**config.mk**
```make
export PLATFORM = asap7
export DESIGN_NAME = ras_ctrl
export DESIGN_NICKNAME = d
export VERILOG_FILES = /design/src/rtl/ras_pkg.sv /design/src/rtl/ras_decode.sv /design/src/rtl/ras_ctrl.sv
export SDC_FILE = /design/constraint.sdc
export NUM_CORES = 1
export LEC_CHECK = 0
export ABC_AREA = 1
export ABC_CLOCK_PERIOD_IN_PS = 270
export BUFFER_PORTS_ARGS = -buffer_cell BUFx2_ASAP7_75t_R
export CAP_MARGIN = 40
export CORE_UTILIZATION = 57
export CORNER = BC
export DETAILED_ROUTE_END_ITERATION = 6
export PLACE_DENSITY = 0.84
export SLEW_MARGIN = 20
export SYNTH_ARGS = -nofsm -noshare
export SYNTH_HDL_FRONTEND = slang
export SYNTH_SLANG_ARGS = --single-unit
```
**constraint.sdc**
```tcl
# times in ps, capacitances in fF
create_clock -name clk -period 270 [get_ports clk]
set_input_delay 40.5 -clock clk [delete_from_list [all_inputs] [get_ports clk]]
set_output_delay 40.5 -clock clk [all_outputs]
set_load 1 [all_outputs]
```
**src/rtl/ras_pkg.sv**
```systemverilog
// Shared types and constants for the return-address-stack controller.
package ras_pkg;

    typedef enum logic [2:0] {
        ST_IDLE,
        ST_PUSH,
        ST_POP,
        ST_CHECK,
        ST_FAULT,
        ST_CLEAR
    } ras_state_e;

    typedef enum logic [1:0] {
        CAUSE_NONE      = 2'b00,
        CAUSE_MISMATCH  = 2'b01,
        CAUSE_UNDERFLOW = 2'b10,
        CAUSE_OVERFLOW  = 2'b11
    } ras_cause_e;

    typedef enum logic [1:0] {
        NONE,
        CALL,
        RET,
        CORO
    } ras_kind_e;

    localparam logic [6:0] OPC_JAL  = 7'h6F;
    localparam logic [6:0] OPC_JALR = 7'h67;
    localparam logic [4:0] REG_RA   = 5'd1;
    localparam logic [4:0] REG_T0   = 5'd5;

    function automatic logic is_link(input logic [4:0] r);
        return (r == REG_RA) || (r == REG_T0);
    endfunction

endpackage

```
**src/rtl/ras_decode.sv**
```systemverilog
// Combinational classifier of RV32 JAL/JALR into call / return / coroutine.
module ras_decode
    import ras_pkg::*;
(
    input  logic [31:0] instr_i,
    output ras_kind_e   kind_o
);

    logic [6:0] opc;
    logic [4:0] rd;
    logic [4:0] rs1;
    logic       rd_link;
    logic       rs1_link;
    logic       unused_bits;

    assign opc         = instr_i[6:0];
    assign rd          = instr_i[11:7];
    assign rs1         = instr_i[19:15];
    assign rd_link     = is_link(rd);
    assign rs1_link    = is_link(rs1);
    assign unused_bits = ^{instr_i[31:20], instr_i[14:12]};

    always_comb begin
        kind_o = NONE;
        if (opc == OPC_JAL) begin
            if (rd_link) kind_o = CALL;
        end else if (opc == OPC_JALR) begin
            // rd == rs1 == link register behaves as a plain call
            if (rd_link && rs1_link && (rd != rs1)) kind_o = CORO;
            else if (rd_link)                       kind_o = CALL;
            else if (rs1_link)                      kind_o = RET;
        end
    end

endmodule

```
**src/rtl/ras_ctrl.sv**
```systemverilog
// RAS sequencer: decodes calls/returns, drives the shadow stack, raises traps.
// Define RAS_OVF_TRACK_EN to absorb overflow with a counter instead of trapping.
module ras_ctrl
    import ras_pkg::*;
#(
    parameter int DATA_WIDTH = 32,
    parameter int DEPTH      = 512
) (
    input  logic                  clk,
    input  logic                  rst,
    input  logic                  id_valid,
    input  logic [31:0]           id_instr,
    input  logic [DATA_WIDTH-1:0] id_pc,
    input  logic [DATA_WIDTH-1:0] id_target,
    output logic                  id_ready,
    output logic                  stk_ena,
    output logic                  stk_push,
    output logic                  stk_pop,
    output logic                  stk_ret,
    output logic [DATA_WIDTH-1:0] stk_din,
    output logic                  stk_clr,
    input  logic                  stk_full,
    input  logic                  stk_empty,
    input  logic                  stk_mismatch,
    output logic                  fault_irq,
    output logic [1:0]            fault_cause,
    output logic [DATA_WIDTH-1:0] fault_pc,
    input  logic                  fault_ack
);

    ras_state_e            state_q, state_d;
    ras_kind_e             kind;
    ras_cause_e            cause_q, cause_d;
    logic                  ena_q, ena_d, push_q, push_d, pop_q, pop_d;
    logic                  ret_q, ret_d, clr_q, clr_d, irq_q, irq_d;
    logic                  coro_q, coro_d;
    logic [DATA_WIDTH-1:0] din_q, din_d, fpc_q, fpc_d;
    logic [DATA_WIDTH-1:0] pc_q, pc_d, link_q, link_d;
    logic                  ret_absorb;

    ras_decode u_decode (
        .instr_i (id_instr),
        .kind_o  (kind)
    );

`ifdef RAS_OVF_TRACK_EN
    localparam int OVF_W = $clog2(DEPTH) + 1;
    logic [OVF_W-1:0] ovf_cnt_q, ovf_cnt_d;

    always_ff @(posedge clk) begin
        if (rst) ovf_cnt_q <= '0;
        else     ovf_cnt_q <= ovf_cnt_d;
    end

    assign ret_absorb = (ovf_cnt_q != '0);
`else
    localparam int unused_depth = DEPTH;
    assign ret_absorb = 1'b0;
`endif

    always_comb begin
        state_d = state_q;
        ena_d   = 1'b0;
        push_d  = 1'b0;
        pop_d   = 1'b0;
        ret_d   = 1'b0;
        clr_d   = 1'b0;
        din_d   = din_q;
        irq_d   = irq_q;
        cause_d = cause_q;
        fpc_d   = fpc_q;
        pc_d    = pc_q;
        link_d  = link_q;
        coro_d  = coro_q;
`ifdef RAS_OVF_TRACK_EN
        ovf_cnt_d = ovf_cnt_q;
`endif
        case (state_q)
            ST_IDLE: begin
                if (id_valid) begin
                    case (kind)
                        CALL: begin
                            if (!stk_full) begin
                                state_d = ST_PUSH;
                                ena_d   = 1'b1;
                                push_d  = 1'b1;
                                din_d   = id_pc + DATA_WIDTH'(4);
                            end else begin
`ifdef RAS_OVF_TRACK_EN
                                if (ovf_cnt_q != '1) ovf_cnt_d = ovf_cnt_q + OVF_W'(1);
`else
                                state_d = ST_FAULT;
                                irq_d   = 1'b1;
                                cause_d = CAUSE_OVERFLOW;
                                fpc_d   = id_pc;
`endif
                            end
                        end
                        RET, CORO: begin
                            coro_d = (kind == CORO);
                            pc_d   = id_pc;
                            link_d = id_pc + DATA_WIDTH'(4);
                            if (!stk_empty) begin
                                state_d = ST_POP;
                                ena_d   = 1'b1;
                                pop_d   = 1'b1;
                                ret_d   = 1'b1;
                                din_d   = id_target;
                            end else if (ret_absorb) begin
                                // entry was lost to overflow: nothing to check against
`ifdef RAS_OVF_TRACK_EN
                                ovf_cnt_d = ovf_cnt_q - OVF_W'(1);
`endif
                                if (kind == CORO) begin
                                    state_d = ST_PUSH;
                                    ena_d   = 1'b1;
                                    push_d  = 1'b1;
                                    din_d   = id_pc + DATA_WIDTH'(4);
                                end
                            end else begin
                                state_d = ST_FAULT;
                                irq_d   = 1'b1;
                                cause_d = CAUSE_UNDERFLOW;
                                fpc_d   = id_pc;
                            end
                        end
                        default: ;
                    endcase
                end
            end
            ST_PUSH: state_d = ST_IDLE;
            ST_POP:  state_d = ST_CHECK;
            ST_CHECK: begin
                if (stk_mismatch) begin
                    state_d = ST_FAULT;
                    irq_d   = 1'b1;
                    cause_d = CAUSE_MISMATCH;
                    fpc_d   = pc_q;
                end else if (coro_q) begin
                    state_d = ST_PUSH;
                    ena_d   = 1'b1;
                    push_d  = 1'b1;
                    din_d   = link_q;
                end else begin
                    state_d = ST_IDLE;
                end
            end
            ST_FAULT: begin
                if (fault_ack) begin
                    state_d = ST_CLEAR;
                    clr_d   = 1'b1;
                    irq_d   = 1'b0;
                end
            end
            ST_CLEAR: begin
                state_d = ST_IDLE;
`ifdef RAS_OVF_TRACK_EN
                ovf_cnt_d = '0;
`endif
            end
            default: state_d = ST_IDLE;
        endcase
    end

    always_ff @(posedge clk) begin
        if (rst) begin
            state_q <= ST_IDLE;
            ena_q   <= 1'b0;
            push_q  <= 1'b0;
            pop_q   <= 1'b0;
            ret_q   <= 1'b0;
            clr_q   <= 1'b0;
            din_q   <= '0;
            irq_q   <= 1'b0;
            cause_q <= CAUSE_NONE;
            fpc_q   <= '0;
            pc_q    <= '0;
            link_q  <= '0;
            coro_q  <= 1'b0;
        end else begin
            state_q <= state_d;
            ena_q   <= ena_d;
            push_q  <= push_d;
            pop_q   <= pop_d;
            ret_q   <= ret_d;
            clr_q   <= clr_d;
            din_q   <= din_d;
            irq_q   <= irq_d;
            cause_q <= cause_d;
            fpc_q   <= fpc_d;
            pc_q    <= pc_d;
            link_q  <= link_d;
            coro_q  <= coro_d;
        end
    end

    assign id_ready    = (state_q == ST_IDLE) && !rst;
    assign stk_ena     = ena_q;
    assign stk_push    = push_q;
    assign stk_pop     = pop_q;
    assign stk_ret     = ret_q;
    assign stk_din     = din_q;
    assign stk_clr     = clr_q;
    assign fault_irq   = irq_q;
    assign fault_cause = cause_q;
    assign fault_pc    = fpc_q;

endmodule

```
==> parameters.txt, run 1 <==
Parameter                              Value

Run status
  Status ... completed

Yosys
  Post-synth design cell area ... 123 um^2
  Number of nets in the synthesized netlist ... 1110
  Yosys warning total ... 1
  Cell count after synthesis ... 1007
  Seq/Total Area, Yosys ... 32.5%
  Distinct cell type count after synthesis ... 31
  Library cell with the largest summed area after synthesis ... DFFHQNx1_ASAP7_75t_R
  Mean area per synthesized cell ... 0.122 um^2
  Top area cells in the synthesized netlist ... DFFHQNx1_ASAP7_75t_R, AOI21x1_ASAP7_75t_R, AO21x1_ASAP7_75t_R
  Area share of the largest cell type after synthesis ... 32.5%
  Flip-flop and latch count after synthesis ... 137

Critical path
  Reg-to-reg critical path startpoint ... state_q[0]
  Crit path arrival time ... 306 ps
  Sort of element at the start of the critical path ... flip-flop
  Required time of the critical path ... 323 ps
  CP Class ... flip-flop to flip-flop
  Largest driver fanout on the critical path ... 50
  Capture instance of the worst register-to-register path ... link_q[15]
  FF-to-FF path depth ... 7
  Register-to-Register Setup Slack ... 17 ps
  Critical path capture point type ... flip-flop

Detailed routing
  Via density ... 7.02
  DRT antenna net count ... 0
  Via total after detailed routing ... 8995
  Wire length reported by the detailed router ... 2.49 mm
  DRC ... 0
  Mean routed wirelength per cell ... 1.95 um
  Pre-antenna DRT Iters ... 4
  First DRT Iteration DRCs ... 223

Timing
  Final number of hold-violating endpoints ... 0
  Final min period ... 253 ps
  Setup slack of the critical path after layout ... 17.0 ps
  Period Utilization, post-route ... 93.7%
  Final TNS setup ... 0 ps
  Clk_skew ... 3.42 ps
  Actual transition at the worst max-transition pin ... 155 ps
  Final Slew Violations ... 0
  Worst-case headroom to the max-slew limit ... 51.6%
  RSZ-0062 raised after global routing ... no
  Number of setup violations in the final report ... 0
  Highest clock rate ... 3950 MHz

Hold path
  Hold Path End ... pc_q[4]
  Worst hold start ... id_pc[4]
  Min-Delay Path Class ... input port to flip-flop
  Min-Delay Path Depth ... 3

CTS
  CTS tree ... built
  Clock-pin slew on the worst setup and hold paths ... 13 ps
  Buffer depth of the longest clock path ... 2
  Clock latency on the worst-skew pair ... 62 ps
  Root buf cell ... BUFx4_ASAP7_75t_R
  Post-CTS Setup Repair Bufs ... 0
  CTS Hold Buffers Added ... 12
  Post-cts sizing count ... 0
  Number of clock sinks ... 137
  Total clock buffers created by CTS ... 17
  H-tree level count ... 4

Place
  Post-DP HPWL ... 1.89 mm
  Final RePlAce weighted congestion ... 0.568
  Post-Place Worst Slack ... 2.00 ps
  Number of buffer cells added on primary ports ... 160
  DP Cell Count ... 1237
  Placed instance area ... 136 um^2

Cells and area
  Final-stage net count ... 1264
  Fin area ... 143 um^2
  Growth of design area from synthesis to finish ... 16.1%
  Final cell count without fillers ... 1281
  Top library cells by usage in the layout, fill and taps aside ... BUFx2_ASAP7_75t_R, AOI21x1_ASAP7_75t_R, DFFHQNx1_ASAP7_75t_R, INVx1_ASAP7_75t_R, AO21x1_ASAP7_75t_R
  Ant diodes ... 0
  Leading cell type in the layout, fill and taps excluded ... BUFx2_ASAP7_75t_R
  Proportion of layout cells with a drive suffix above 1 ... 28.0%

Floorplanning
  DIE HEIGHT ... 16.7 um
  Die Width ... 16.7 um
  Core region area ... 213 um^2
  Count of pins on the block boundary ... 176
  Site row count ... 54
  Die outline area ... 278 um^2
  Effective utilization at floorplan ... 57.6%

Power
  Total leakage power ... 92.2 nW
  Final Power ... 0.00179 W
  Peak supply drop ... 5800 uV
  Power density relative to cell area ... 12500 mW/mm^2

Run
  Max-capacitance violation count ... 0

Global route
  M2 track utilization from global routing ... 24.0%
  Number of global-route vias before repair ... 8496
  GR Util M3 ... 23.0%
  M4 GRT Util ... 3.45%
  Grt total ovfl ... 0
  Most Crowded Layer GR ... M2
  Maximum number of pins on one net before global-route repair ... 56
  Total global-route track usage ... 11.0%
  Wire length of the first global-routing pass ... 4.04 mm
==> critical path, stage by stage, from the launching register on <==
cell	delay (ps)
DFFHQNx1_ASAP7_75t_R	50
AND2x2_ASAP7_75t_R	24
AND3x1_ASAP7_75t_R	29
INVx1_ASAP7_75t_R	19
NOR2x2_ASAP7_75t_R	12
BUFx6f_ASAP7_75t_R	24
OA21x2_ASAP7_75t_R	33
OA21x2_ASAP7_75t_R	16
==> kinds of logic (layout without fill, tap and decap cells) <==
group	after synthesis	in the layout	synth area share, %
AO/OA/AOI/OAI	350	350	31.0
flip-flops	137	137	32.5
AND/OR/NAND/NOR	294	294	24.3
XOR/XNOR	23	23	3.03
buffers and inverters	203	369	9.16
==> registers in the layout (all words and copies together) (netlist names) <==
signal       flops
stk_ena          1
state_q          3
stk_din         32
pc_q            32
stk_clr          1
link_q          30
fault_irq        1
fault_cause      2
fault_pc        32
stk_push         1
coro_q           1
stk_ret          1
==> routing by layer <==
metal	wire [um]	vias up
M6	0	0
M3	1290	474
M7	0	-
M5	102	0
M4	240	119
M2	860	4813
M1	-	3589
==> report_power, final <==
part	internal (W)	total [W]	switching, W
clock	0.000531	0.000860	0.000329
sequential	0.000767	0.000767	0.000000207
combinational	0.0000695	0.000162	0.0000921
total	0.00137	0.00179	0.000421
==> worst max-delay path by stage <==
stage	start	to	slack, ps	cells after the start
after global placement	id_instr[15]	stk_din[6]	7	14
after global routing	state_q[0]	link_q[15]	14	7
after detailed placement	id_instr[15]	stk_din[8]	2	14
final	state_q[0]	link_q[15]	17	7
after CTS	state_q[0]	fault_pc[11]	32	9
after floorplan	id_instr[1]	stk_din[10]	26	13
==> stage by stage <==
stage | util [%] | hold slack [ps]
2_1_floorplan | - | 34.0
3_3_place_gp | 63.8 | 35.2
3_5_place_dp | 63.8 | 35.5
4_1_cts | 66.8 | 0.0836
5_1_grt | 66.9 | 0.127
6_report | 66.9 | 1.14
==> cells in the mapped netlist <==
master,instances
AND2x2_ASAP7_75t_R,36
AND3x1_ASAP7_75t_R,24
AND4x1_ASAP7_75t_R,1
AO21x1_ASAP7_75t_R,106
AOI211x1_ASAP7_75t_R,6
AOI21x1_ASAP7_75t_R,139
AOI22x1_ASAP7_75t_R,1
BUFx12f_ASAP7_75t_R,1
BUFx2_ASAP7_75t_R,59
BUFx3_ASAP7_75t_R,3
BUFx6f_ASAP7_75t_R,2
DFFHQNx1_ASAP7_75t_R,137
INVx1_ASAP7_75t_R,132
INVx2_ASAP7_75t_R,5
INVx3_ASAP7_75t_R,1
NAND2x1_ASAP7_75t_R,91
NAND2x2_ASAP7_75t_R,2
NAND3x1_ASAP7_75t_R,43
NOR2x1_ASAP7_75t_R,79
NOR2x2_ASAP7_75t_R,3
NOR3x1_ASAP7_75t_R,9
OA211x2_ASAP7_75t_R,13
OA21x2_ASAP7_75t_R,10
OA22x2_ASAP7_75t_R,1
OAI21x1_ASAP7_75t_R,72
OAI22x1_ASAP7_75t_R,2
OR2x2_ASAP7_75t_R,3
OR4x1_ASAP7_75t_R,3
XNOR2x1_ASAP7_75t_R,2
XNOR2x2_ASAP7_75t_R,3
XOR2x2_ASAP7_75t_R,18
==> area by class of cell <==
cell class | count | area (um^2)
Sequential cell | 137 | 39.9
Clock inverter | 7 | 0.598
Timing Repair Buffer | 200 | 16.2
Fill cell | 1110 | 70.7
Inverter | 138 | 6.15
Tap cell | 108 | 3.15
Multi-Input combinational cell | 667 | 71.7
Clock buffer | 24 | 4.97
(Power assumes the default switching activity.)
==> run 2: changes to the inputs <==
Settings changed: CORE_UTILIZATION 57 to 58, CTS_BUF_LIST from default to BUFx8_ASAP7_75t_R, PLACE_DENSITY 0.84 to 0.86.
==> run 2 against run 1 <==
First-iteration DRC count is 3.1% lower. Sequential power is essentially flat. Global-route usage is essentially flat. Register-to-register slack got worse by 8 ps. Count of clock-buffer cells in the layout shrank 4. Via count is 1.6% lower. Cell area down 1.6%. Final cell count shrank 0.86%. Clock power is 25% lower. Combinational power about the same. Critical path type unchanged. Largest cell class unchanged. Largest power group is now registers.
==> parameters.txt, run 2 (synthesis results as in run 1) <==
Parameter                              Value

Floorplanning
  Core region area ... 208 um^2 (-2.6%)
  Die outline area ... 274 um^2 (-1.5%)
  Effective utilization at floorplan ... 59.1% (+1.5 points)
  Die Width ... 16.6 um (-0.77%)
  DIE HEIGHT ... 16.6 um (-0.77%)
  Count of pins on the block boundary ... 176 (unchanged)
  Site row count ... 53 (-1.9%)

Timing
  Setup slack of the critical path after layout ... 8.88 ps (-8.13 ps)
  Final number of hold-violating endpoints ... 0 (unchanged)
  RSZ-0062 raised after global routing ... no
  Worst-case headroom to the max-slew limit ... 52.8% (+1.1 points)
  Period Utilization, post-route ... 96.7% (+3.0 points)
  Final Slew Violations ... 0 (unchanged)
  Clk_skew ... 2.73 ps (-0.692 ps)
  Highest clock rate ... 3830 MHz (-3.1%)
  Final TNS setup ... 0 ps (unchanged)
  Actual transition at the worst max-transition pin ... 151 ps (-3.60 ps)
  Number of setup violations in the final report ... 0 (unchanged)
  Hold slack ... 11.0 ps (+9.86 ps)
  Final min period ... 261 ps (+8.13 ps)

Detailed routing
  Pre-antenna DRT Iters ... 4 (unchanged)
  M3 routed WL ... 1.28 mm (-1.0%)
  Sum of M4 wire segment lengths after detailed routing ... 232 um (-3.3%)
  Via total after detailed routing ... 8847 (-1.6%)
  Mean routed wirelength per cell ... 1.95 um (about the same)
  Wire length reported by the detailed router ... 2.48 mm (-0.76%)
  Via density ... 6.97 (-0.79%)
  M2 WL ... 866 um (+0.70%)
  DRC ... 0 (unchanged)
  First DRT Iteration DRCs ... 216 (-3.1%)
  DRT antenna net count ... 0 (unchanged)

CTS
  CTS Hold Buffers Added ... 0 (-12)
  CTS tree ... built
  Clock latency on the worst-skew pair ... 48 ps (-14 ps)
  Post-cts sizing count ... 0 (unchanged)
  Buffer depth of the longest clock path ... 2 (unchanged)
  Root buf cell ... BUFx8_ASAP7_75t_R
  H-tree level count ... 4 (unchanged)
  Total clock buffers created by CTS ... 17 (unchanged)
  Post-CTS Setup Repair Bufs ... 0 (unchanged)
  Clock-pin slew on the worst setup and hold paths ... 12 ps (about the same)
  Number of clock sinks ... 137 (unchanged)

Critical path
  Series of cell instances along the critical path ... INVx1 -> AND3x1 -> INVx2 -> BUFx6f -> BUFx3 -> AOI21x1 -> NAND2x1 -> AOI21x1
  Critical path capture point type ... flip-flop
  Delay-heaviest family, CP ... buffers and inverters
  Crit path arrival time ... 294 ps (-11 ps)
  Critical-path cell with the highest stage delay ... DFFHQNx1_ASAP7_75t_R
  Required time of the critical path ... 303 ps (-20 ps)
  Max stage delay on crit path ... 49 ps (about the same)
  Sort of element at the start of the critical path ... flip-flop
  Most Frequent Cell on Critical Path ... AOI21x1_ASAP7_75t_R
  Largest driver fanout on the critical path ... 61 (+22%)
  CP Class ... flip-flop to flip-flop
  Bufs and invs on worst path ... 4 (+2)

Cells and area
  Area of all sequential standard cells ... 39.9 um^2 (unchanged)
  Top library cells by usage in the layout, fill and taps aside ... BUFx2_ASAP7_75t_R, AOI21x1_ASAP7_75t_R, DFFHQNx1_ASAP7_75t_R, INVx1_ASAP7_75t_R, AO21x1_ASAP7_75t_R
  Leading cell type in the layout, fill and taps excluded ... BUFx2_ASAP7_75t_R
  End-of-flow core utilization ... 67.5% (+0.65 points)
  Ant diodes ... 0 (unchanged)
  Final-stage net count ... 1257 (-0.55%)
  Growth of design area from synthesis to finish ... 14.2%
  Fillers ... 1111 (+0.090%)
  Fin area ... 140 um^2 (-1.6%)
  Multi-input logic area ... 71.7 um^2 (unchanged)
  Proportion of layout cells with a drive suffix above 1 ... 27.3% (-0.64 points)

Power
  Power density relative to cell area ... 11200 mW/mm^2 (-11%)
  Total leakage power ... 89.8 nW (-2.6%)
  Peak supply drop ... 4090 uV (-30%)

Global route
  Maximum number of pins on one net before global-route repair ... 75 (+34%)
  Grt total ovfl ... 0 (unchanged)
  Total global-route track usage ... 11.1% (+0.049 points)
  Wire length of the first global-routing pass ... 4.00 mm (-0.99%)
  Number of global-route vias before repair ... 8471 (-0.29%)

Place
  Post-Place Worst Slack ... 8.50 ps (+6.50 ps)
  Placed instance area ... 136 um^2 (about the same)
  Number of buffer cells added on primary ports ... 160 (unchanged)
  Post-DP HPWL ... 1.93 mm (+2.5%)
  Final RePlAce weighted congestion ... 0.558 (-1.7%)

Hold path
  Min-Delay Path Class ... input port to flip-flop

Run
  Max-capacitance violation count ... 0 (unchanged)

Run status
  Status ... completed
[run 2: cell count changes in the layout (fill, tap and decap cells not counted), moves of 3 or more]
cell and delta:
BUFx3_ASAP7_75t_R +8, INVx2_ASAP7_75t_R +3, BUFx12_ASAP7_75t_R -4, BUFx10_ASAP7_75t_R -16, BUFx2_ASAP7_75t_R -13, BUFx8_ASAP7_75t_R +20
[run 2: final timing paths]
| check | from | end | slack (ps) | cells past startpoint |
|---|---|---|---|---|
| setup reg to reg | state_q[0] | stk_din[3] | 9 | 8 |
| hold / removal | id_pc[1] | pc_q[1] | 11 | 3 |
| hold reg to reg | link_q[9] | link_q[9] | 35 | 1 |
| setup / recovery | state_q[0] | stk_din[3] | 9 | 8 |
[run 2: power breakdown]
group          switching (W)  leakage [nW]  total [W]  internal (W)
Sequential       0.000000210          22.6   0.000767      0.000767
Combinational      0.0000914          63.7   0.000159     0.0000671
Clock               0.000296          3.45   0.000643      0.000347
[run 2: cell type report]
cell class / instances / area share, %
tap: 106 / 2.20
sequential: 137 / 28.5
timing repair buffer: 193 / 10.9
clock inverter: 9 / 0.447
inverter: 138 / 4.38
clock buffer: 20 / 2.49
multi-input combinational: 667 / 51.1
[run 2: worst min-delay path, cell delays in order]
cell and delay (ps):
BUFx2_ASAP7_75t_R 11, INVx1_ASAP7_75t_R 9, AOI21x1_ASAP7_75t_R 8
[run 2: metal layers]
layer / vias up / global-route usage (%) / part of all wire, %
M7: - / 0 / 0
M2: 4668 / 23.5 / 35
M1: 3573 / - / -
M4: 102 / 3.43 / 9.4
M6: 0 / 0 / 0
M3: 504 / 23.5 / 52
M5: 0 / 3.38 / 4.0
[run 2: per-stage QoR]
stage / instances / power (W)
after global placement: 1241 / 0.000949
after detailed placement: 1241 / 0.000950
final: 1270 / 0.00157
after global routing: 1270 / 0.00160
after floorplan: 1007 / 0.000896
after CTS: 1270 / 0.00157
